Note: the PDK is modified. The flow below ran on ASAP7 with modified .lib files, in which the cells' delays, pin capacitances and power were randomly rescaled. The results are therefore not those of the original ASAP7. The other PDK files (.lef, .gds, wire RC) are unchanged.

## config.mk

```make
export PLATFORM = asap7
export DESIGN_NAME = xm_pipe_buf
export DESIGN_NICKNAME = d
export VERILOG_FILES = /design/src/rtl/y86_pkg.sv /design/src/rtl/pipe_fifo.sv /design/src/rtl/xm_pipe_buf.sv
export SDC_FILE = /design/constraint.sdc
export NUM_CORES = 1
export LEC_CHECK = 0
export ABC_AREA = 0
export BUFFER_PORTS_ARGS = -buffer_cell BUFx4_ASAP7_75t_R
export CAP_MARGIN = 30
export CORE_UTILIZATION = 52
export CORNER = TC
export CTS_CLUSTER_DIAMETER = 40
export DETAILED_ROUTE_END_ITERATION = 10
export PLACE_DENSITY = 0.86
export SKIP_CTS_REPAIR_TIMING = 1
export SLEW_MARGIN = 25
export SYNTH_ARGS = -nofsm -noshare
export SYNTH_HDL_FRONTEND = slang
export SYNTH_SLANG_ARGS = --single-unit
export TC_NLDM_LIB_FILES = /design/modified/asap7sc7p5t_AO_RVT_TT_nldm_211120.lib /design/modified/asap7sc7p5t_INVBUF_RVT_TT_nldm_220122.lib /design/modified/asap7sc7p5t_OA_RVT_TT_nldm_211120.lib /design/modified/asap7sc7p5t_SIMPLE_RVT_TT_nldm_211120.lib /design/modified/asap7sc7p5t_SEQ_RVT_TT_nldm_220123.lib
```

## constraint.sdc

```tcl
# times in ps, capacitances in fF
create_clock -name clk -period 360 [get_ports clk]
set_clock_uncertainty 10 [all_clocks]
set_input_delay 0 -clock clk [delete_from_list [all_inputs] [get_ports clk]]
set_output_delay 0 -clock clk [all_outputs]
set_load 3 [all_outputs]
```

## src/rtl/y86_pkg.sv

```systemverilog
// Shared Y86 execute/memory pipeline definitions: status codes, the X->M entry type and its bubble form.
package y86_pkg;

    localparam logic [3:0] STAT_AOK  = 4'h1;
    localparam logic [3:0] STAT_HLT  = 4'h2;
    localparam logic [3:0] STAT_ADR  = 4'h3;
    localparam logic [3:0] STAT_INS  = 4'h4;
    localparam logic [3:0] ICODE_NOP = 4'h1;
    localparam logic [3:0] REG_NONE  = 4'hF;

    localparam int unsigned VAL_W_MAX = 64;
    localparam int unsigned HDR_W     = 21;

    typedef struct packed {
        logic [3:0]           stat;
        logic [3:0]           icode;
        logic [3:0]           ifun;
        logic [3:0]           destE;
        logic [3:0]           destM;
        logic                 cnd;
        logic [VAL_W_MAX-1:0] valA;
        logic [VAL_W_MAX-1:0] valE;
    } xm_entry_t;

    // NOP that writes no register and carries no data.
    function automatic xm_entry_t bubble_entry();
        xm_entry_t e;
        e       = '0;
        e.stat  = STAT_AOK;
        e.icode = ICODE_NOP;
        e.destE = REG_NONE;
        e.destM = REG_NONE;
        return e;
    endfunction

endpackage

```

## src/rtl/pipe_fifo.sv

```systemverilog
// Circular entry storage with wrapping write/read pointers; occupancy is tracked by the caller.
module pipe_fifo #(
    parameter int unsigned DEPTH = 2,
    parameter int unsigned EW    = 8
) (
    input  logic          clk,
    input  logic          rst_n,
    input  logic          i_push,
    input  logic          i_pop,
    input  logic          i_flush,
    input  logic [EW-1:0] i_wdata,
    output logic [EW-1:0] o_rdata
);

    localparam int unsigned PW = (DEPTH > 1) ? $clog2(DEPTH) : 1;

    logic [EW-1:0] r_mem [DEPTH];
    logic [PW-1:0] r_wr_ptr;
    logic [PW-1:0] r_rd_ptr;

    // Wrap from DEPTH-1 to 0 so non power-of-two depths work.
    function automatic logic [PW-1:0] ptr_next(input logic [PW-1:0] p);
        return (p == PW'(DEPTH - 1)) ? '0 : p + PW'(1);
    endfunction

    always_ff @(posedge clk or negedge rst_n) begin
        if (!rst_n) begin
            r_wr_ptr <= '0;
            r_rd_ptr <= '0;
        end else if (i_flush) begin
            r_wr_ptr <= '0;
            r_rd_ptr <= '0;
        end else begin
            if (i_push) r_wr_ptr <= ptr_next(r_wr_ptr);
            if (i_pop)  r_rd_ptr <= ptr_next(r_rd_ptr);
        end
    end

    always_ff @(posedge clk) begin
        if (i_push && !i_flush) r_mem[r_wr_ptr] <= i_wdata;
    end

    assign o_rdata = r_mem[r_rd_ptr];

endmodule

```

## src/rtl/xm_pipe_buf.sv

```systemverilog
// Execute-to-memory pipeline buffer with bubble injection, halt-on-fault and flush.
// Optional event counters (bubble_cnt, stall_cnt) are built when XM_PIPE_BUF_CNT_EN is defined.
module xm_pipe_buf
    import y86_pkg::*;
#(
    parameter int unsigned W     = 64,
    parameter int unsigned DEPTH = 2
) (
    input  logic                       clk,
    input  logic                       rst_n,
    input  logic                       in_valid,
    output logic                       in_ready,
    input  logic                       bubble,
    input  logic                       flush,
    input  logic [3:0]                 e_stat,
    input  logic [3:0]                 e_icode,
    input  logic [3:0]                 e_ifun,
    input  logic [3:0]                 e_destE,
    input  logic [3:0]                 e_destM,
    input  logic                       e_cnd,
    input  logic [W-1:0]               e_valA,
    input  logic [W-1:0]               e_valE,
    output logic                       out_valid,
    input  logic                       out_ready,
    output logic [3:0]                 M_stat,
    output logic [3:0]                 M_icode,
    output logic [3:0]                 M_ifun,
    output logic [3:0]                 M_destE,
    output logic [3:0]                 M_destM,
    output logic                       M_cnd,
    output logic [W-1:0]               M_valA,
    output logic [W-1:0]               M_valE,
`ifdef XM_PIPE_BUF_CNT_EN
    output logic [31:0]                bubble_cnt,
    output logic [31:0]                stall_cnt,
`endif
    output logic [$clog2(DEPTH+1)-1:0] count,
    output logic                       halted
);

    localparam int unsigned CW = $clog2(DEPTH + 1);
    localparam int unsigned EW = HDR_W + 2 * W;

    xm_entry_t     w_bub;
    logic [EW-1:0] w_bub_flat;
    logic [EW-1:0] w_wdata;
    logic [EW-1:0] w_rdata;
    logic          w_push;
    logic          w_pop;
    logic [CW-1:0] r_count;
    logic          r_halted;

    assign w_bub      = bubble_entry();
    assign w_bub_flat = {w_bub.stat, w_bub.icode, w_bub.ifun, w_bub.destE, w_bub.destM,
                         w_bub.cnd, W'(w_bub.valA), W'(w_bub.valE)};

    // A bubble consumes and drops whatever payload is on the execute side.
    always_comb begin
        w_wdata = {e_stat, e_icode, e_ifun, e_destE, e_destM, e_cnd, e_valA, e_valE};
        if (bubble) w_wdata = w_bub_flat;
    end

    assign in_ready  = (r_count < CW'(DEPTH)) && !r_halted;
    assign out_valid = (r_count != '0);
    assign w_push    = (in_valid || bubble) && in_ready && !flush;
    assign w_pop     = out_valid && out_ready && !flush;

    always_ff @(posedge clk or negedge rst_n) begin
        if (!rst_n) begin
            r_count  <= '0;
            r_halted <= 1'b0;
        end else if (flush) begin
            r_count  <= '0;
            r_halted <= 1'b0;
        end else begin
            if (w_push && !w_pop)      r_count <= r_count + CW'(1);
            else if (!w_push && w_pop) r_count <= r_count - CW'(1);
            if (w_push && (w_wdata[EW-1 -: 4] != STAT_AOK)) r_halted <= 1'b1;
        end
    end

    pipe_fifo #(
        .DEPTH (DEPTH),
        .EW    (EW)
    ) u_fifo (
        .clk     (clk),
        .rst_n   (rst_n),
        .i_push  (w_push),
        .i_pop   (w_pop),
        .i_flush (flush),
        .i_wdata (w_wdata),
        .o_rdata (w_rdata)
    );

    // Head entry straight from storage; bubble form whenever nothing is buffered.
    assign {M_stat, M_icode, M_ifun, M_destE, M_destM, M_cnd, M_valA, M_valE} =
        out_valid ? w_rdata : w_bub_flat;

    assign count  = r_count;
    assign halted = r_halted;

`ifdef XM_PIPE_BUF_CNT_EN
    logic [31:0] r_bubble_cnt;
    logic [31:0] r_stall_cnt;

    // Saturating event counters; only reset clears them.
    always_ff @(posedge clk or negedge rst_n) begin
        if (!rst_n) begin
            r_bubble_cnt <= '0;
            r_stall_cnt  <= '0;
        end else begin
            if (w_push && bubble && (r_bubble_cnt != '1))
                r_bubble_cnt <= r_bubble_cnt + 32'd1;
            if (in_valid && !in_ready && (r_stall_cnt != '1))
                r_stall_cnt <= r_stall_cnt + 32'd1;
        end
    end

    assign bubble_cnt = r_bubble_cnt;
    assign stall_cnt  = r_stall_cnt;
`endif

endmodule

```

## asap7_excerpts/config.mk

```make
# From asap7/config.mk (excerpt)
# A value set with ?= is a default, which the design's own settings replace.
export DONT_USE_CELLS          = *x1p*_ASAP7* *xp*_ASAP7*
export DONT_USE_CELLS          += SDF* ICG*
export MIN_ROUTING_LAYER       ?= M2
export MIN_CLK_ROUTING_LAYER   ?= M4
export MAX_ROUTING_LAYER       ?= M7
```

## asap7_excerpts/tech.lef

```lef
# From asap7/lef/asap7_tech_1x_201209.lef (excerpt)
LAYER M2
  TYPE ROUTING ;
  DIRECTION HORIZONTAL ;
  WIDTH 0.018 ;
  PITCH 0.045 0.036 ;
END M2
LAYER M3
  TYPE ROUTING ;
  DIRECTION VERTICAL ;
  PITCH 0.036 ;
  WIDTH 0.018 ;
END M3
LAYER M4
  TYPE ROUTING ;
  DIRECTION HORIZONTAL ;
  PITCH 0.048 ;
  WIDTH 0.024 ;
END M4
LAYER M5
  TYPE ROUTING ;
  DIRECTION VERTICAL ;
  PITCH 0.048 ;
  WIDTH 0.024 ;
END M5
LAYER M6
  TYPE ROUTING ;
  DIRECTION HORIZONTAL ;
  PITCH 0.064 ;
  WIDTH 0.032 ;
END M6
LAYER M7
  TYPE ROUTING ;
  DIRECTION VERTICAL ;
  PITCH 0.064 ;
  WIDTH 0.032 ;
  TYPE ROUTING ;
  DIRECTION VERTICAL ;
END M7
# From asap7/lef/asap7sc7p5t_28_R_1x_220121a.lef (excerpt)
SITE asap7sc7p5t
  CLASS CORE ;
  SIZE 0.054 BY 0.270 ;
END asap7sc7p5t
```

## asap7_excerpts/setRC.tcl

```tcl
# From asap7/setRC.tcl (excerpt)
# Resistance in kohm and capacitance in fF, per um of wire. Final timing uses extracted values instead.
set_layer_rc -layer M2 -resistance 4.62311E-02 -capacitance 1.84542E-01
set_layer_rc -layer M3 -resistance 3.63251E-02 -capacitance 1.53955E-01
set_layer_rc -layer M4 -resistance 2.03083E-02 -capacitance 1.89434E-01
set_layer_rc -layer M5 -resistance 1.93005E-02 -capacitance 1.71593E-01
set_layer_rc -layer M6 -resistance 1.18619E-02 -capacitance 1.76146E-01
set_layer_rc -layer M7 -resistance 1.25311E-02 -capacitance 1.47030E-01
set_wire_rc -signal -resistance 3.23151E-02 -capacitance 1.73323E-01
set_wire_rc -clock -resistance 5.13971E-02 -capacitance 1.44549E-01
```

## asap7_excerpts/modified/cells.lib

```liberty
/* modified .lib: these are not the original PDK's values */
/* Excerpt of the modified library that the flow read. Cells: for some kinds of gate, the type with
   the most total area after synthesis of the first run. It also covers part of the worst setup path
   after layout of the first run. Some of that path's arcs have their delay table, with only the
   index points near the path's slews and loads. Where several tables fit an arc's edges, the
   slowest sets its delay; tables that set no delay on this path are left out. The other tables are
   samples, cut to their first index points. Units and nominal conditions, the same in each file,
   are given once. Everything else is left out. */
/* /design/modified/asap7sc7p5t_AO_RVT_TT_nldm_211120.lib (modified) */
library (asap7sc7p5t_AO_RVT_TT_nldm_211120) {
  delay_model : table_lookup;
  capacitive_load_unit (1,ff);
  leakage_power_unit : "1pW";
  time_unit : "1ps";
  voltage_unit : "1V";
  nom_voltage : 0.7;
  lu_table_template (delay_template_7x7_x1) {
    variable_1 : input_net_transition;
    variable_2 : total_output_net_capacitance;
  }
  power_lut_template (power_template_7x7_x1) {
    variable_1 : input_transition_time;
    variable_2 : total_output_net_capacitance;
  }
  cell (AO21x1_ASAP7_75t_R) {
    area : 0.08748;
    leakage_power () {
      value : 158.946;
    }
    pin (Y) {
      direction : output;
      function : "(A1 * A2) + (B)";
      max_capacitance : 46.08;
      timing () {
        related_pin : "A1";
        timing_sense : positive_unate;
        timing_type : combinational;
        cell_rise (delay_template_7x7_x1) {
          index_1 ("5, 10");
          index_2 ("0.72, 1.44");
          values ( \
            "25.0745, 29.9959", \
            "26.7406, 31.6597" \
          );
        }
      }
      internal_power () {
        related_pin : "B";
        when : "(!A1 * !A2)";
        rise_power (power_template_7x7_x1) {
          index_1 ("5, 10");
          index_2 ("0.72, 1.44, 2.88");
          values ( \
            "0.147565, 0.153484, 0.15833", \
            "0.141492, 0.147076, 0.1521" \
          );
        }
      }
    }
    pin (A1) {
      direction : input;
      capacitance : 0.533784;
      rise_capacitance : 0.533784;
      fall_capacitance : 0.52558;
    }
    pin (A2) {
      direction : input;
      capacitance : 0.547219;
      rise_capacitance : 0.547219;
      fall_capacitance : 0.546826;
    }
    pin (B) {
      direction : input;
      capacitance : 0.547908;
      rise_capacitance : 0.54193;
      fall_capacitance : 0.547908;
    }
  }
}
/* /design/modified/asap7sc7p5t_INVBUF_RVT_TT_nldm_220122.lib (modified) */
library (asap7sc7p5t_INVBUF_RVT_TT_nldm_211120) {
  lu_table_template (delay_template_7x7_x1) {
    variable_1 : input_net_transition;
    variable_2 : total_output_net_capacitance;
  }
  power_lut_template (power_template_7x7_x1) {
    variable_1 : input_transition_time;
    variable_2 : total_output_net_capacitance;
  }
  cell (BUFx12f_ASAP7_75t_R) {
    area : 0.26244;
    pin (Y) {
      direction : output;
      function : "A";
      max_capacitance : 368.64;
      timing () {
        related_pin : "A";
        timing_sense : positive_unate;
        timing_type : combinational;
        cell_rise (delay_template_7x7_x1) {
          index_1 ("20, 40");
          index_2 ("5.76, 11.52");
          values ( \
            "29.0794, 32.7853", \
            "36.0893, 39.8915" \
          );
        }
      }
    }
    pin (A) {
      direction : input;
      capacitance : 1.85088;
      rise_capacitance : 1.85088;
      fall_capacitance : 1.84971;
    }
  }
  cell (BUFx2_ASAP7_75t_R) {
    area : 0.0729;
    leakage_power () {
      value : 165.075;
    }
    pin (Y) {
      direction : output;
      function : "A";
      max_capacitance : 92.16;
      internal_power () {
        related_pin : "A";
        rise_power (power_template_7x7_x1) {
          index_1 ("5, 10");
          index_2 ("1.44, 2.88, 5.76");
          values ( \
            "0.184221, 0.19303, 0.200986", \
            "0.180357, 0.188435, 0.197444" \
          );
        }
      }
    }
    pin (A) {
      direction : input;
      capacitance : 0.42208;
      rise_capacitance : 0.42208;
      fall_capacitance : 0.422042;
    }
  }
  cell (BUFx6f_ASAP7_75t_R) {
    area : 0.1458;
    pin (Y) {
      direction : output;
      function : "A";
      max_capacitance : 184.32;
      timing () {
        related_pin : "A";
        timing_sense : positive_unate;
        timing_type : combinational;
        cell_rise (delay_template_7x7_x1) {
          index_1 ("40, 80");
          index_2 ("5.76, 11.52");
          values ( \
            "39.1546, 45.3286", \
            "49.1099, 55.3913" \
          );
        }
      }
    }
    pin (A) {
      direction : input;
      capacitance : 0.950267;
      rise_capacitance : 0.949335;
      fall_capacitance : 0.950267;
    }
  }
  cell (INVx1_ASAP7_75t_R) {
    area : 0.04374;
    leakage_power () {
      value : 113.573;
    }
    pin (Y) {
      direction : output;
      function : "!A";
      max_capacitance : 46.08;
      timing () {
        related_pin : "A";
        timing_sense : negative_unate;
        timing_type : combinational;
        cell_rise (delay_template_7x7_x1) {
          index_1 ("5, 10, 20");
          index_2 ("0.72, 1.44, 2.88");
          values ( \
            "7.18344, 10.2349, 16.1985", \
            "9.04733, 12.0805, 18.0054", \
            "12.0569, 15.8793, 22.0112" \
          );
        }
      }
    }
    pin (A) {
      direction : input;
      capacitance : 0.731515;
      rise_capacitance : 0.731515;
      fall_capacitance : 0.731183;
    }
  }
}
/* /design/modified/asap7sc7p5t_OA_RVT_TT_nldm_211120.lib (modified) */
library (asap7sc7p5t_OA_RVT_TT_nldm_211120) {
  lu_table_template (delay_template_7x7_x1) {
    variable_1 : input_net_transition;
    variable_2 : total_output_net_capacitance;
  }
  cell (OA211x2_ASAP7_75t_R) {
    area : 0.11664;
    leakage_power () {
      value : 339.074;
    }
    pin (Y) {
      direction : output;
      function : "(A1 * B * C) + (A2 * B * C)";
      max_capacitance : 92.16;
      timing () {
        related_pin : "B";
        timing_sense : positive_unate;
        timing_type : combinational;
        when : "(A1 * A2 * C)";
        cell_fall (delay_template_7x7_x1) {
          index_1 ("5, 10, 20");
          index_2 ("1.44, 2.88");
          values ( \
            "55.4422, 61.7766", \
            "58.1999, 64.5874", \
            "63.4146, 69.7712" \
          );
        }
      }
    }
    pin (A1) {
      direction : input;
      capacitance : 0.429521;
      rise_capacitance : 0.425148;
      fall_capacitance : 0.429521;
    }
    pin (A2) {
      direction : input;
      capacitance : 0.454879;
      rise_capacitance : 0.454653;
      fall_capacitance : 0.454879;
    }
    pin (B) {
      direction : input;
      capacitance : 0.346555;
      rise_capacitance : 0.346555;
      fall_capacitance : 0.341043;
    }
    pin (C) {
      direction : input;
      capacitance : 0.35592;
      rise_capacitance : 0.35592;
      fall_capacitance : 0.348353;
    }
  }
}
/* /design/modified/asap7sc7p5t_SIMPLE_RVT_TT_nldm_211120.lib (modified) */
library (asap7sc7p5t_SIMPLE_RVT_TT_nldm_211120) {
  lu_table_template (delay_template_7x7_x1) {
    variable_1 : input_net_transition;
    variable_2 : total_output_net_capacitance;
  }
  cell (AND5x1_ASAP7_75t_R) {
    area : 0.11664;
    leakage_power () {
      value : 118.453;
    }
    pin (Y) {
      direction : output;
      function : "(A * B * C * D * E)";
      max_capacitance : 368.64;
      timing () {
        related_pin : "A";
        timing_sense : positive_unate;
        timing_type : combinational;
        cell_rise (delay_template_7x7_x1) {
          index_1 ("5, 10, 20");
          index_2 ("5.76, 11.52, 23.04");
          values ( \
            "58.9185, 84.0979, 132.964", \
            "60.1061, 85.2705, 134.179", \
            "62.5753, 87.7754, 136.649" \
          );
        }
      }
    }
    pin (A) {
      direction : input;
      capacitance : 0.55669;
      rise_capacitance : 0.554626;
      fall_capacitance : 0.55669;
    }
    pin (B) {
      direction : input;
      capacitance : 0.505075;
      rise_capacitance : 0.505075;
      fall_capacitance : 0.493538;
    }
    pin (C) {
      direction : input;
      capacitance : 0.504073;
      rise_capacitance : 0.504073;
      fall_capacitance : 0.491277;
    }
    pin (D) {
      direction : input;
      capacitance : 0.505627;
      rise_capacitance : 0.505627;
      fall_capacitance : 0.491688;
    }
    pin (E) {
      direction : input;
      capacitance : 0.545426;
      rise_capacitance : 0.545426;
      fall_capacitance : 0.530404;
    }
  }
  cell (NAND2x1_ASAP7_75t_R) {
    area : 0.08748;
    leakage_power () {
      value : 114.044;
    }
    pin (Y) {
      direction : output;
      function : "(!A) + (!B)";
      max_capacitance : 46.08;
      timing () {
        related_pin : "A";
        timing_sense : negative_unate;
        timing_type : combinational;
        cell_fall (delay_template_7x7_x1) {
          index_1 ("10, 20, 40, 80");
          index_2 ("0.72, 1.44, 2.88");
          values ( \
            "7.75485, 9.62773, 13.295", \
            "9.3603, 11.564, 15.4772", \
            "11.6357, 14.352, 18.9262", \
            "14.331, 18.0514, 23.9054" \
          );
        }
      }
    }
    pin (A) {
      direction : input;
      capacitance : 1.17832;
      rise_capacitance : 1.17832;
      fall_capacitance : 1.13523;
    }
    pin (B) {
      direction : input;
      capacitance : 1.17849;
      rise_capacitance : 1.17672;
      fall_capacitance : 1.17849;
    }
  }
  cell (NOR2x1_ASAP7_75t_R) {
    area : 0.08748;
    leakage_power () {
      value : 105.861;
    }
    pin (Y) {
      direction : output;
      function : "(!A * !B)";
      max_capacitance : 46.08;
      timing () {
        related_pin : "A";
        timing_sense : negative_unate;
        timing_type : combinational;
        cell_rise (delay_template_7x7_x1) {
          index_1 ("5, 10");
          index_2 ("0.72, 1.44");
          values ( \
            "8.35653, 10.8827", \
            "9.71036, 12.2565" \
          );
        }
      }
    }
    pin (A) {
      direction : input;
      capacitance : 0.801088;
      rise_capacitance : 0.770994;
      fall_capacitance : 0.801088;
    }
    pin (B) {
      direction : input;
      capacitance : 0.813744;
      rise_capacitance : 0.813744;
      fall_capacitance : 0.811768;
    }
  }
  cell (OR4x1_ASAP7_75t_R) {
    area : 0.10206;
    leakage_power () {
      value : 194.531;
    }
    pin (Y) {
      direction : output;
      function : "(A) + (B) + (C) + (D)";
      max_capacitance : 46.08;
      timing () {
        related_pin : "A";
        timing_sense : positive_unate;
        timing_type : combinational;
        cell_rise (delay_template_7x7_x1) {
          index_1 ("5, 10, 20");
          index_2 ("0.72, 1.44");
          values ( \
            "16.4657, 20.2059", \
            "18.5335, 22.256", \
            "22.0897, 25.8143" \
          );
        }
      }
    }
    pin (A) {
      direction : input;
      capacitance : 0.572328;
      rise_capacitance : 0.572328;
      fall_capacitance : 0.568798;
    }
    pin (B) {
      direction : input;
      capacitance : 0.529781;
      rise_capacitance : 0.519431;
      fall_capacitance : 0.529781;
    }
    pin (C) {
      direction : input;
      capacitance : 0.525866;
      rise_capacitance : 0.515548;
      fall_capacitance : 0.525866;
    }
    pin (D) {
      direction : input;
      capacitance : 0.544543;
      rise_capacitance : 0.5326;
      fall_capacitance : 0.544543;
    }
  }
  cell (TIEHIx1_ASAP7_75t_R) {
    area : 0.04374;
    leakage_power () {
      value : 0.99959;
    }
    pin (H) {
      direction : output;
      function : "1";
    }
  }
  cell (XNOR2x2_ASAP7_75t_R) {
    area : 0.16038;
    leakage_power () {
      value : 584.246;
    }
    pin (Y) {
      direction : output;
      function : "(A * B) + (!A * !B)";
      max_capacitance : 92.16;
      timing () {
        related_pin : "A";
        timing_sense : positive_unate;
        timing_type : combinational;
        when : "B";
        cell_rise (delay_template_7x7_x1) {
          index_1 ("5, 10, 20");
          index_2 ("1.44, 2.88");
          values ( \
            "19.8862, 23.2423", \
            "20.9348, 24.2904", \
            "22.9763, 26.3209" \
          );
        }
      }
    }
    pin (A) {
      direction : input;
      capacitance : 0.807304;
      rise_capacitance : 0.803766;
      fall_capacitance : 0.807304;
    }
    pin (B) {
      direction : input;
      capacitance : 0.780489;
      rise_capacitance : 0.780489;
      fall_capacitance : 0.693689;
    }
  }
}
/* /design/modified/asap7sc7p5t_SEQ_RVT_TT_nldm_220123.lib (modified) */
library (asap7sc7p5t_SEQ_RVT_TT_nldm_220123) {
  lu_table_template (delay_template_7x7) {
    variable_1 : input_net_transition;
    variable_2 : total_output_net_capacitance;
  }
  power_lut_template (passive_power_template_7x1) {
    variable_1 : input_transition_time;
  }
  cell (DFFASRHQNx1_ASAP7_75t_R) {
    area : 0.37908;
    pin (QN) {
      direction : output;
      function : "IQN";
      max_capacitance : 46.08;
      timing () {
        related_pin : "CLK";
        timing_sense : non_unate;
        timing_type : rising_edge;
        cell_rise (delay_template_7x7) {
          index_1 ("20, 40, 80");
          index_2 ("2.88, 5.76, 11.52");
          values ( \
            "85.5146, 102.72, 132.365", \
            "92.315, 109.526, 139.141", \
            "101.956, 119.167, 148.803" \
          );
        }
      }
    }
    pin (CLK) {
      direction : input;
      capacitance : 0.536963;
      rise_capacitance : 0.536963;
      fall_capacitance : 0.534871;
    }
    pin (D) {
      direction : input;
      capacitance : 0.651548;
      rise_capacitance : 0.651548;
      fall_capacitance : 0.648156;
    }
    pin (RESETN) {
      direction : input;
      capacitance : 0.858156;
      rise_capacitance : 0.858156;
      fall_capacitance : 0.855296;
    }
    pin (SETN) {
      direction : input;
      capacitance : 1.25216;
      rise_capacitance : 1.2496;
      fall_capacitance : 1.25216;
    }
    ff (IQN,IQNN) {
      clear : "!SETN";
      clocked_on : "CLK";
      next_state : "!D";
      preset : "!RESETN";
    }
  }
  cell (DFFHQNx1_ASAP7_75t_R) {
    area : 0.2916;
    leakage_power () {
      value : 452.582;
    }
    pin (QN) {
      direction : output;
      function : "IQN";
      max_capacitance : 46.08;
    }
    pin (CLK) {
      direction : input;
      capacitance : 0.550694;
      rise_capacitance : 0.550382;
      fall_capacitance : 0.550694;
      internal_power () {
        when : "(!D * !QN)";
        fall_power (passive_power_template_7x1) {
          index_1 ("5, 10, 20");
          values ( \
            "0.803372, 0.798567, 0.790308" \
          );
        }
      }
    }
    pin (D) {
      direction : input;
      capacitance : 0.648234;
      rise_capacitance : 0.648234;
      fall_capacitance : 0.644619;
    }
    ff (IQN,IQNN) {
      clocked_on : "CLK";
      next_state : "!D";
    }
  }
}
```

# results with the modified .lib
* Word level (Yosys, flattened, before mapping)
Memories as Yosys holds them, arrays and structs flattened.
Index checks and enable logic that the tools add are counted.
** Storage, ports and cells
- Register bits :: 5
- Latch bits :: 0
- Memory bits (writable) :: 298
- Memory bits (read-only) :: 0
- Memories kept :: 1
** Cells by class
- $add $sub $neg :: 4
- Multiply operators :: 0
- Div/mod/pow operators :: 0
- Order comparisons :: 1
- Equal/unequal tests :: 1
- Shift-type cells :: 0
- Muxes and demuxes :: 15
- Bitwise logic cells :: 0
- Reductions and logical operators :: 19
** Memories
- u_fifo.r_mem :: words 2, bits a word 149, rd ports 1, clocked after Yosys merged registers in 0, write ports 1, line pipe_fifo.sv:17 : logic [EW-1:0] r_mem [DEPTH];
** Operators with widths (number)
- two-way mux 149 bit :: 2
- two-way mux 1 bit :: 10
- logical AND 1 bit :: 9
- nonzero test 2 bit :: 4
- two-way mux 2 bit :: 3
- logical NOT 1 bit :: 4
- != test 4 x 1 -> 1 bit (second input constant) :: 1
- nonzero test 3 bit :: 1
- adder 1 bit (second input constant) :: 2
- adder 2 x 1 -> 2 bit (second input constant) :: 1
- < comparator 2 bit (second input constant) :: 1
- subtractor 2 x 1 -> 2 bit (second input constant) :: 1
- logical OR 1 bit :: 1

* Logic depth before layout (Yosys ltp)
Gate-level depths: netlist of the first run.
- Depth after elaboration :: 9
- Depth in mapped cells :: 8
- Gate-level depth less buffers :: 3

* By module
From an unflattened synthesis of the first run, not the netlist that was laid out.
** Unflattened totals
- Cells, all modules :: 2027
- Area, all modules :: 234.169 sq um
** Modules (own cells, without submodules)
- pipe_fifo :: instances 1, cells each 1666, area each 202.298 sq um
- xm_pipe_buf :: instances 1, cells each 361, area each 31.872 sq um

* Worst setup path before layout of the first run
No wires, ideal clock.
- Path kind :: reg2reg
- From :: register r_count[1], in the netlist count[1]
- To :: memory u_fifo.r_mem[0][21] (netlist name)
- Arrival :: 332.3 ps
- Path slack :: -7.4 ps
- Cell stages (with the launch flop) :: 8
- Path buffers :: 4
- Clock period less this slack :: 367.4 ps
- Cells stage by stage :: DFFASRHQNx1 -> BUFx6f -> OA211x2 -> BUFx12f -> NAND3x2 -> BUFx6f -> BUFx4f -> AO21x2
** On the way
- Word-level cells in the longest chain between the ends :: 7
** Ends and longest elaborated chain
- from (decl) :: line xm_pipe_buf.sv:50 : logic [CW-1:0] r_count;
- from (signal assigned) :: line xm_pipe_buf.sv:76 : if (w_push && !w_pop) r_count <= r_count + CW'(1);
- from (signal assigned) :: line xm_pipe_buf.sv:77 : else if (!w_push && w_pop) r_count <= r_count - CW'(1);
- < comparator 2 bit :: line xm_pipe_buf.sv:63 : assign in_ready = (r_count < CW'(DEPTH)) && !r_halted;
- logical AND 1 bit :: line xm_pipe_buf.sv:63
- logical AND 1 bit (2 in series) :: line xm_pipe_buf.sv:65 : assign w_push = (in_valid || bubble) && in_ready && !flush;
- logical AND 1 bit :: line pipe_fifo.sv:40 : if (i_push && !i_flush) r_mem[r_wr_ptr] <= i_wdata;
- two-way mux 1 bit :: line pipe_fifo.sv:40
- two-way mux 1 bit (implied by the code) :: line pipe_fifo.sv:40
- to (decl) :: line pipe_fifo.sv:17
No other way between the ends.

* Final worst setup path of the first run
- From :: register u_fifo.r_rd_ptr
- To :: output M_valA[18]
** On the way
- Word-level cells in the longest chain between the ends :: 2
** Ends and longest elaborated chain
- from (decl) :: line pipe_fifo.sv:19 : logic [PW-1:0] r_rd_ptr;
- from (signal assigned) :: line pipe_fifo.sv:35 : if (i_pop) r_rd_ptr <= ptr_next(r_rd_ptr);
- memory read (2 x 149 bit)
- two-way mux 149 bit :: line xm_pipe_buf.sv:97 : out_valid ? w_rdata : w_bub_flat;
- to (decl) :: line xm_pipe_buf.sv:31 : output logic [W-1:0] M_valA,
No other way between the ends.

* Use of the excerpt's cells after synthesis of the first run
** Cells by type
- DFFHQNx1 :: number 298, total area 86.897 sq um
- AO21x1 :: number 269, total area 23.532 sq um
- BUFx2 :: number 275, total area 20.048 sq um
- OA211x2 :: number 140, total area 16.330 sq um
- AND5x1 :: number 139, total area 16.213 sq um
- NAND2x1 :: number 150, total area 13.122 sq um
- INVx1 :: number 285, total area 12.466 sq um
- BUFx6f :: number 37, total area 5.395 sq um
- DFFASRHQNx1 :: number 5, total area 1.895 sq um
- BUFx12f :: number 5, total area 1.312 sq um
- NOR2x1 :: number 12, total area 1.050 sq um
- XNOR2x2 :: number 1, total area 0.160 sq um
- OR4x1 :: number 1, total area 0.102 sq um
- TIEHIx1 :: number 1, total area 0.044 sq um
- other types (17) :: number 248, total area 25.515 sq um
- all cells :: number 1866, total area 224.080 sq um

* Slew, load and delay along the final worst setup path of the first run
Extracted parasitics: loads include the wires, and delays are computed at the effective capacitance, not at the whole load.
** Start of the path
- Path kind :: reg2out
- Clock arrival at the launching flip-flop :: 148.0 ps
** Arcs
- DFFASRHQNx1 :: pins CLK to QN, edge in and out rise to rise, input wire delay 0.0 ps, input slew 20.6 ps, load capacitance 3.58 fF, cell delay 89.9 ps, arrival at the output 237.8 ps
- BUFx6f :: pins A to Y, edge in and out rise to rise, input wire delay 0.1 ps, input slew 56.1 ps, load capacitance 10.22 fF, cell delay 46.8 ps, arrival at the output 284.8 ps
- BUFx12f :: pins A to Y, edge in and out rise to rise, input wire delay 3.6 ps, input slew 33.0 ps, load capacitance 9.91 fF, cell delay 35.6 ps, arrival at the output 324.0 ps
- BUFx12f :: pins A to Y, edge in and out rise to rise, input wire delay 1.6 ps, input slew 20.9 ps, load capacitance 10.56 fF, cell delay 31.3 ps, arrival at the output 356.9 ps
- NAND2x1 :: pins A to Y, edge in and out rise to fall, input wire delay 3.0 ps, input slew 22.7 ps, load capacitance 1.15 fF, cell delay 11.0 ps, arrival at the output 370.8 ps
- OA211x2 :: pins B to Y, edge in and out fall to fall, input wire delay 0.2 ps, input slew 15.5 ps, load capacitance 1.97 fF, cell delay 63.3 ps, arrival at the output 434.3 ps
- BUFx6f :: pins A to Y, edge in and out fall to fall, input wire delay 0.4 ps, input slew 27.6 ps, load capacitance 3.19 fF, cell delay 34.2 ps, arrival at the output 468.8 ps
** End of the path
- Arrival :: 469.1 ps
- Required time :: 350.0 ps
- Path slack :: -119.1 ps

# results with the modified .lib
==> impl_metrics.tcl, run 1 <==
set metrics [dict create \
    fill_cells 1435 \
    grt_pass1_vias 15990 \
    pwr-share-seq_pct 48.2 \
    route.detailed.drc 0 \
    synth-seq-cells 303 \
    avgRoutedWirePerCell_um 2.624 \
    tightest_slew_ps 127.3 \
    numCtsBuffers 46 \
    critPathMaxFanout 6 \
    total_power_mw 4.901 \
    ant_nets 0 \
    ir_worst_vdd_uv 7057 \
    yosys.cell_types.count 31 \
    clock-root-buffer "BUFx4" \
    hold_path_class "in -> reg" \
    grt_util_all_layers_pct 11.90 \
    status "finished, violations left" \
    vias 20820 \
    p_switching_mw 1.285 \
    finalWirelength_um 6965 \
    period_needed_ps 479.1 \
    fmax_mhz 2087 \
    die_w_um 22.76 \
    layout-drive-gt1-share_pct 47.00 \
    clk_pin_slew_ps 22 \
    power_leakage_nw 472.5 \
    pre_cts_slack_ps -5.754 \
    maxCapViolCount 0 \
    start_util_pct 52.80 \
    finalSetupViolCount 448 \
    cp.required_ps 350 \
    die-area_um2 517.9 \
    pwr-share-clk_pct 20.3 \
    critPathKind "reg -> out" \
    rows 76 \
    ioPinCount 309 \
    worst_slack_ps -119.1 \
    dp_hpwl_um 3546 \
    portBuffers 308 \
    startpoint_type "flip-flop" \
    cts.sinks 303 \
    fin_crit_sh_pct 133.1 \
    via_per_inst 7.845 \
    yosys_warnings 1 \
    synthCells 1866 \
    seq_area_frac_synth_pct 39.63 \
    drtPass1Iterations 4 \
    powerDensity_nw_per_um2 16170 \
    gp_congestion 0.5674 \
    pwr-share-comb_pct 31.5 \
    syn_avg_cell_area_um2 0.1201 \
    holdWs_ps -94.39 \
    drtIter0Drc 539 \
    max_slew_margin_pct 60.21 \
    slew_viol_final 0 \
    internal_power_mw 3.615 \
    worstSetupEndpointType "output pin" \
    final_nets 2633 \
    syn_area_um2 224.1 \
    rsz0062_at_grt "true" \
    cts_tree "done" \
    clk_latency_ps 149 \
    critical_path_arrival_ps 469 \
    grt_remaining_overflow 0 \
    die_y_um 22.76 \
    grt_pass1_wl_um 8099 \
    coreArea_um2 424.4 \
    sw_frac_of_total_pct 26.22 \
    n_antenna_cell 0 \
    hold_viol_final 219 \
    violations "negative hold slack, negative setup slack" \
    cts_buffer_depth 3 \
    grt_max_degree 47 \
    area_delta_synth_final_pct 35.25 \
    htreeDepth 2 \
]
==> per-layer routing <==
metal	wire, µm	share of wire, %	GRT usage [%]
M2	2030	29	27.89
M3	3562	51	23.29
M4	1018	15	3.854
M5	351	5.0	3.239
M6	0	0	0
M7	0	0	0
==> Yosys cell counts <==
cell type / count / area share (%)
BUFx4: 1 / 0.046
BUFx5: 1 / 0.052
OA211x2: 140 / 7.3
NAND2x2: 1 / 0.065
AND5x1: 139 / 7.2
AND3x1: 2 / 0.078
AO21x1: 269 / 11
OA21x2: 3 / 0.14
OAI22x1: 1 / 0.065
AND2x2: 14 / 0.55
AND4x1: 149 / 6.8
NAND3x2: 1 / 0.13
INVx1: 285 / 5.6
AO21x2: 20 / 0.91
BUFx3: 18 / 0.70
XOR2x2: 1 / 0.072
XNOR2x2: 1 / 0.072
NOR2x1: 12 / 0.47
AND3x2: 10 / 0.46
BUFx2: 275 / 8.9
AO32x1: 1 / 0.052
BUFx12f: 5 / 0.59
BUFx4f: 2 / 0.10
AOI21x1: 22 / 1.1
OR4x1: 1 / 0.046
NAND2x1: 150 / 5.9
OR2x2: 1 / 0.039
BUFx6f: 37 / 2.4
DFFHQNx1: 298 / 39
TIEHIx1: 1 / 0.020
DFFASRHQNx1: 5 / 0.85
==> path summary, 6_finish.rpt <==
check,startpoint,endpoint,slack (ps),depth (start not counted)
min,e_destM[0],u_fifo.r_mem[1][129],-94,4
max,u_fifo.r_rd_ptr,M_valA[18],-119,6
min in group asynchronous,rst_n,count[0],40,9
max reg2reg,halted,u_fifo.r_mem[0][9],-47,6
min reg2reg,u_fifo.r_mem[1][130],u_fifo.r_mem[1][130],60,1
max in group asynchronous,rst_n,u_fifo.r_rd_ptr,272,9
==> registers in the layout, summed over array words and instances, names as in the netlist <==
register,cells
u_fifo.r_rd_ptr,1
halted,1
u_fifo.r_mem,298
u_fifo.r_wr_ptr,1
count,2
==> area by class of cell <==
| cell class | instances | area, µm² | area share, % |
|---|---|---|---|
| multi-input cells | 939 | 94.93 | 31.32 |
| clock buffers | 69 | 10.61 | 3.502 |
| flip-flops and latches | 303 | 88.79 | 29.30 |
| repair buffers | 898 | 91.33 | 30.13 |
| clock inverters | 3 | 0.1895 | 0.06254 |
| inverters | 285 | 12.57 | 4.147 |
| tie cells | 5 | 0.2187 | 0.07216 |
| well taps | 152 | 4.432 | 1.462 |
==> metrics by stage <==
step | area (µm²) | utilization (%) | setup TNS, ps | hold slack (ps) | std cells
floorplan | 224.4 | - | -22.48 | -35.82 | 1870
global placement | 243.7 | 57.41 | -10.75 | -4.583 | 2093
detailed placement | 243.7 | 57.41 | -64.35 | -4.385 | 2093
CTS | 254.5 | 59.96 | -19477 | -168.6 | 2165
global route | 303.1 | 71.41 | -29333 | -105.2 | 2654
finish | 303.1 | 71.41 | -23431 | -94.39 | 2654
==> power groups by stage <==
stage          combinational, mW  sequential, mW  clock, mW
2_1_floorplan               1.07            2.39          0
3_3_place_gp                1.24            2.40          0
3_5_place_dp                1.26            2.41          0
4_1_cts                     1.27            2.34      0.982
5_1_grt                     1.59            2.37       1.02
6_report                    1.54            2.36      0.995
==> worst max-delay path: stages, from the launching register on <==
cell and delay [ps]:
DFFASRHQNx1 90, BUFx6f 47, BUFx12f 36, BUFx12f 31, NAND2x1 11, OA211x2 63, BUFx6f 34
==> cell families after synthesis <==
| group | count (synthesis) | synth area share (%) |
|---|---|---|
| AO/OA/AOI/OAI | 456 | 20.10 |
| XOR/XNOR | 2 | 0.1431 |
| buffers and inverters | 624 | 18.41 |
| flip-flops | 303 | 39.63 |
| other | 1 | 0.01952 |
| AND/OR/NAND/NOR | 480 | 21.71 |
==> placed cells by master, fill, tap and decap left out, types with 2 or more instances in the layout <==
cell type | Yosys | final
INVx2 | 0 | 2
BUFx12f | 5 | 42
NAND2x1 | 150 | 140
OA21x2 | 3 | 3
BUFx4f | 2 | 3
AND4x1 | 149 | 149
AO21x1 | 269 | 269
AND2x2 | 14 | 13
BUFx8 | 0 | 41
AO21x2 | 20 | 20
NAND3x2 | 1 | 2
AND3x2 | 10 | 10
AND5x1 | 139 | 139
AOI21x1 | 22 | 22
OA211x2 | 140 | 140
BUFx5 | 1 | 21
INVx1 | 285 | 282
BUFx4 | 1 | 223
INVx3 | 0 | 3
BUFx6f | 37 | 148
BUFx2 | 275 | 447
AND3x1 | 2 | 2
NOR2x1 | 12 | 12
NAND2x2 | 1 | 11
DFFHQNx1 | 298 | 298
BUFx3 | 18 | 40
TIEHIx1 | 1 | 5
DFFASRHQNx1 | 5 | 5
(Power assumes the default switching activity.)
==> run 2: changes to the inputs <==
==> constraint.sdc (replaced) <==
# times in ps, capacitances in fF
create_clock -name clk -period 400 [get_ports clk]
set_clock_uncertainty 10 [all_clocks]
set_input_delay 0 -clock clk [delete_from_list [all_inputs] [get_ports clk]]
set_output_delay 0 -clock clk [all_outputs]
set_load 10 [all_outputs]
# results with the modified .lib
==> run 2 against run 1 <==
  * The flow still finishes with violations (negative hold slack, negative setup slack)
  * Via count is 2.9% lower
  * Global-route usage is 0.12 points higher
  * Critical path depth is 1 lower
  * Sequential share of layout area is 0.85 points higher
  * Register-to-register slack better by 32 ps
  * Cell count is 1.5% lower
  * Combinational power is 5% lower
  * Count of clock-buffer cells in the layout is 9 higher
  * Worst setup slack better by 19 ps
  * Critical path type unchanged
  * Critical endpoint is now M_valE[52]
  * Largest cell class unchanged
==> impl_metrics.tcl, run 2 (synthesis results as in run 1) <==
set metrics [dict create \
    clock-root-buffer "BUFx4" \
    startpoint_type "flip-flop" \
    worstSetupEndpointType "output pin" \
    cp_slowest_cell "OA211x2" \
    gp_congestion 0.5617 \
    slew_viol_final 0 \
    grt_pass1_vias 16050 \
    hold_viol_final 226 \
    status "finished, violations left" \
    hold_path_class "in -> reg" \
    critPathKind "reg -> out" \
    cts_buffer_depth 3 \
    fmax_mhz 2000 \
    finalWirelength_um 6492 \
    avgRoutedWirePerCell_um 2.485 \
    grt_pass1_wl_um 8165 \
    area_delta_synth_final_pct 31.46 \
    grt_remaining_overflow 0 \
    cts_tree "done" \
    pre_cts_slack_ps 8.231 \
    period_needed_ps 499.9 \
    crit_buf_inv 3 \
    htreeDepth 2 \
    coreArea_um2 424.4 \
    start_util_pct 52.80 \
    fin_area_um2 294.6 \
    max_slew_margin_pct 56.78 \
    rows 76 \
    ioPinCount 309 \
    layout_common_cells "BUFx2, DFFHQNx1, INVx1, AO21x1, BUFx4" \
    maxCapViolCount 0 \
    grt_util_all_layers_pct 12.02 \
    critPathMaxFanout 30 \
    powerDensity_nw_per_um2 15570 \
    critical_path_arrival_ps 490 \
    clk_latency_ps 156 \
    rsz0062_at_grt "true" \
    fin_crit_sh_pct 125.0 \
    vias 20210 \
    route.detailed.drc 0 \
    holdWs_ps -96.06 \
    path_delay_family "buffers and inverters" \
    critical-path-max-stage-delay_ps 81 \
    cts.sinks 303 \
    via_per_inst 7.736 \
    drtIter0Drc 587 \
    n_antenna_cell 0 \
    worst_slack_ps -99.89 \
    placed_area_um2 241.7 \
    final_nets 2585 \
    layout-drive-gt1-share_pct 45.71 \
    numCtsBuffers 47 \
    ant_nets 0 \
    die_y_um 22.76 \
    clk_pin_slew_ps 24 \
    layout_commonest_cell "BUFx2" \
    top_register "u_fifo.r_mem" \
    cp.required_ps 390 \
    grt_max_degree 49 \
    die_w_um 22.76 \
    path_cells "BUFx6f > NAND2x2 > BUFx12f > OA211x2 > BUFx4" \
    power_leakage_nw 453.3 \
    die-area_um2 517.9 \
    largest_reg_flops 298 \
    portBuffers 308 \
    fill_cells 1588 \
    tightest_slew_ps 138.3 \
    drtPass1Iterations 4 \
    ir_worst_vdd_uv 7082 \
    finalSetupViolCount 201 \
    dp_hpwl_um 3551 \
    violations "negative hold slack, negative setup slack" \
]
run 2: cell types whose count changed in the layout (fill, tap and decap cells not counted), moves of 2 or more:
cell,delta
BUFx4,-3
BUFx6f,-32
BUFx3,-2
BUFx10,+7
NAND2x2,-9
BUFx2,-7
INVx3,-2
BUFx8,+3
INVx2,-2
BUFx12f,-24
BUFx5,-3
NAND2x1,+9
BUFx4f,+21
INVx4,+2
run 2: stage by stage:
stage          cells  TNS, ps  util (%)  hold slack, ps  power (mW)
3_5_place_dp    2076        0     56.95          -4.428       3.454
6_report        2613   -12216     69.41          -96.06       4.588
5_1_grt         2613   -15910     69.41          -106.3       4.674
4_1_cts         2156   -16575     59.98          -174.0       4.411
2_1_floorplan   1870        0         -          -35.82       3.277
3_3_place_gp    2076        0     56.95          -4.431       3.434
run 2: layout make-up:
class,count,area (µm²),share of cell area (%)
flip-flops and latches,303,88.79,30.14
repair buffers,850,81.71,27.74
tie cells,5,0.2187,0.07424
clock inverters,2,0.1750,0.05939
clock buffers,78,12.66,4.296
inverters,285,12.54,4.257
well taps,152,4.432,1.505
multi-input cells,938,94.06,31.93
run 2: tightest hold or removal path: stages:
cell,delay (ps)
BUFx4,33
NOR2x1,12
AND3x2,30
AOI21x1,13
run 2: routing by layer:
metal	GRT usage [%]	routed length, µm	share of wire [%]
M2	27.54	1965	30
M3	23.96	3288	51
M4	4.331	905	14
M5	2.901	326	5.0
M6	0	0	0
M7	0	5	0.077
run 2: worst paths after layout:
path                                       from                   end  slack, ps  cells past startpoint
setup / recovery                       count[1]            M_valE[52]       -100                      5
hold / removal                        e_stat[0]  u_fifo.r_mem[1][145]        -96                      4
setup reg to reg                       count[1]   u_fifo.r_mem[0][54]        -16                      5
hold reg to reg            u_fifo.r_mem[1][132]  u_fifo.r_mem[1][132]         60                      1
max in group asynchronous                 rst_n       u_fifo.r_wr_ptr        320                      9
min in group asynchronous                 rst_n                halted         27                      9
run 2: power breakdown:
part / switching [mW] / internal, mW
logic: 0.764 / 0.695
clock network: 0.365 / 0.647
registers: 0.160 / 1.96
total: 1.29 / 3.30
==> run 3: changes to the inputs <==
- ABC_AREA: 0 -> 1
- CORE_UTILIZATION: 52 -> 51
- PLACE_DENSITY: 0.86 -> not set
- PLACE_DENSITY_LB_ADDON: not set -> 0.2
# results with the modified .lib
==> run 3 against run 2 <==
  * The flow still finishes with violations (negative hold slack, negative setup slack)
  * Via count decreased by 17%
  * Worst setup slack improved by 11 ps
  * Cell count decreased by 6.7%
  * Critical endpoint is now M_valE[42]
  * Synthesized cell count decreased by 18%
  * Largest cell class unchanged
  * Cell area decreased by 2.2%
  * Critical path type unchanged
==> impl_metrics.tcl, run 3 <==
set metrics [dict create \
    powerDensity_nw_per_um2 26920 \
    coreArea_um2 390.6 \
    hold_viol_final 203 \
    cts_tree "done" \
    seq_area_frac_synth_pct 44.15 \
    layout_commonest_cell "AO21x1" \
    ir_worst_vdd_uv 8584 \
    worst_slack_ps -88.89 \
    ioPinCount 309 \
    route.detailed.drc 0 \
    cp_slowest_cell "DFFASRHQNx1" \
    r2r_slack_ps 7 \
    n_antenna_cell 0 \
    syn_avg_cell_area_um2 0.1310 \
    rsz0062_at_grt "true" \
    slew_viol_final 0 \
    status "finished, violations left" \
    critical-path-max-stage-delay_ps 94 \
    maxCapViolCount 0 \
    top_register "u_fifo.r_mem" \
    critPathKind "reg -> out" \
    ant_nets 0 \
    synth-seq-cells 303 \
    grt_remaining_overflow 0 \
    clk_pin_slew_ps 21 \
    regArea_um2 88.79 \
    async_reset_ff_share_pct 1.650 \
    power_leakage_nw 411.3 \
    path_delay_family "buffers and inverters" \
    violations "negative hold slack, negative setup slack" \
    rows 73 \
    dp_hpwl_um 3163 \
    finalSetupViolCount 150 \
    critPathMaxFanout 17 \
    holdWs_ps -90.07 \
    grt.m4_usage_pct 3.564 \
    max_slew_margin_pct 60.87 \
    avgRoutedWirePerCell_um 2.199 \
    synth-main-ff-cell "DFFHQNx1" \
    grt_util_all_layers_pct 11.09 \
    grt_busiest_layer "M2" \
    drtPass1Iterations 4 \
    clk_latency_ps 147 \
    via_per_inst 6.919 \
    cp-endpoint "M_valE[42]" \
    start_util_pct 51.49 \
    finalWirelength_um 5364 \
    synth_commonest_cells "AO21x1, NOR2x1, DFFHQNx1, AND2x2, AOI21x1" \
    multi_input_area_um2 99.19 \
    die_y_um 21.86 \
    yosys.area.top_type "DFFHQNx1" \
    yosysTopAreaCellShare_pct 43.20 \
    startpoint_type "flip-flop" \
    fill_cells 1671 \
    m2_usage_pct 26.72 \
    yosys.cell_types.count 27 \
    numCtsBuffers 48 \
    gp_congestion 0.5718 \
    hold_path_class "in -> reg" \
    grt_util_m3_pct 20.93 \
    cts_buffer_depth 3 \
    period_needed_ps 488.9 \
    layout-drive-gt1-share_pct 46.10 \
    regToRegEndpoint "u_fifo.r_mem[1][133]" \
    synthCells 1535 \
    grt_pass1_wl_um 6974 \
    htreeDepth 2 \
    tightest_slew_ps 125.2 \
    synth.most_common_cell "AO21x1" \
    crit_start "count[1]" \
    largest_reg_flops 298 \
    clock-root-buffer "BUFx4" \
    pre_cts_slack_ps 26.50 \
    syn_area_um2 201.1 \
    drtIter0Drc 317 \
    final_nets 2426 \
    fin_tns_setup_ps -10906 \
    fin_crit_sh_pct 122.2 \
    area_delta_synth_final_pct 43.25 \
    r2r_start "count[1]" \
    die_w_um 21.86 \
    crit_buf_inv 3 \
    yosys_warnings 1 \
    fmax_mhz 2045 \
    layout_common_cells "AO21x1, BUFx2, NOR2x1, DFFHQNx1, BUFx4" \
    cp.required_ps 390 \
    die-area_um2 477.8 \
    vias 16880 \
    portBuffers 308 \
    worstSetupEndpointType "output pin" \
    grt_max_degree 45 \
    cts.sinks 303 \
    worst-path-stages 6 \
    ys_top_cells_by_area "DFFHQNx1, AO21x1, NOR2x1, AOI21x1, AND2x2" \
    critical_path_arrival_ps 479 \
    path_cells "NAND2x2 > INVx8 > BUFx6f > AO21x1 > AOI21x1 > BUFx4" \
    grt_pass1_vias 13560 \
    reg2reg_depth 9 \
]
==> run 3: worst min-delay path: stages <==
cell and delay [ps]:
BUFx4 32, AND2x2 23, AO21x1 29
==> run 3: logic make-up after synthesis <==
group | Yosys count | share of synthesized area (%)
AO/OA/AOI/OAI | 598 | 28.44
XOR/XNOR | 1 | 0.07974
other | 1 | 0.02175
buffers and inverters | 159 | 6.517
flip-flops | 303 | 44.15
AND/OR/NAND/NOR | 473 | 20.80
==> run 3: where the power goes <==
part	internal (mW)	switching [mW]
sequential	2.46	0.334
clock	0.589	0.343
combinational	2.03	2.00
==> run 3: per-layer routing <==
layer	wire length [µm]	share of wire (%)
M7	0	0
M6	0	0
M4	610	11
M2	1911	36
M5	189	3.5
M3	2653	49
==> run 3: how the worst min path moves through the flow <==
stage               slack [ps]                   to  cells after the start  startpoint
floorplan                  -36             count[0]                      0       rst_n
global placement            -5               halted                      1       rst_n
detailed placement          -5               halted                      1       rst_n
CTS                       -169               halted                      1       rst_n
global route              -103  u_fifo.r_mem[0][36]                      3  e_valE[36]
finish                     -90  u_fifo.r_mem[0][45]                      3  e_valE[45]
==> run 3: final cells by class <==
cell class              count  share of cell area (%)
clock buffers              72                   4.028
inverters                  27                  0.4858
multi-input cells        1072                   34.43
flip-flops and latches    303                   30.82
well taps                 146                   1.478
tie cells                   5                 0.07591
repair buffers            811                   28.61
repair inverters            3                 0.08097
==> run 3: metrics by stage <==
step	util, %	cell area [µm²]	power [mW]	instances
floorplan	-	201.3	5.618	1539
global placement	59.51	232.4	6.277	1922
detailed placement	59.51	232.4	6.291	1922
CTS	62.48	244.0	7.174	1994
global route	73.76	288.1	7.929	2439
finish	73.76	288.1	7.755	2439
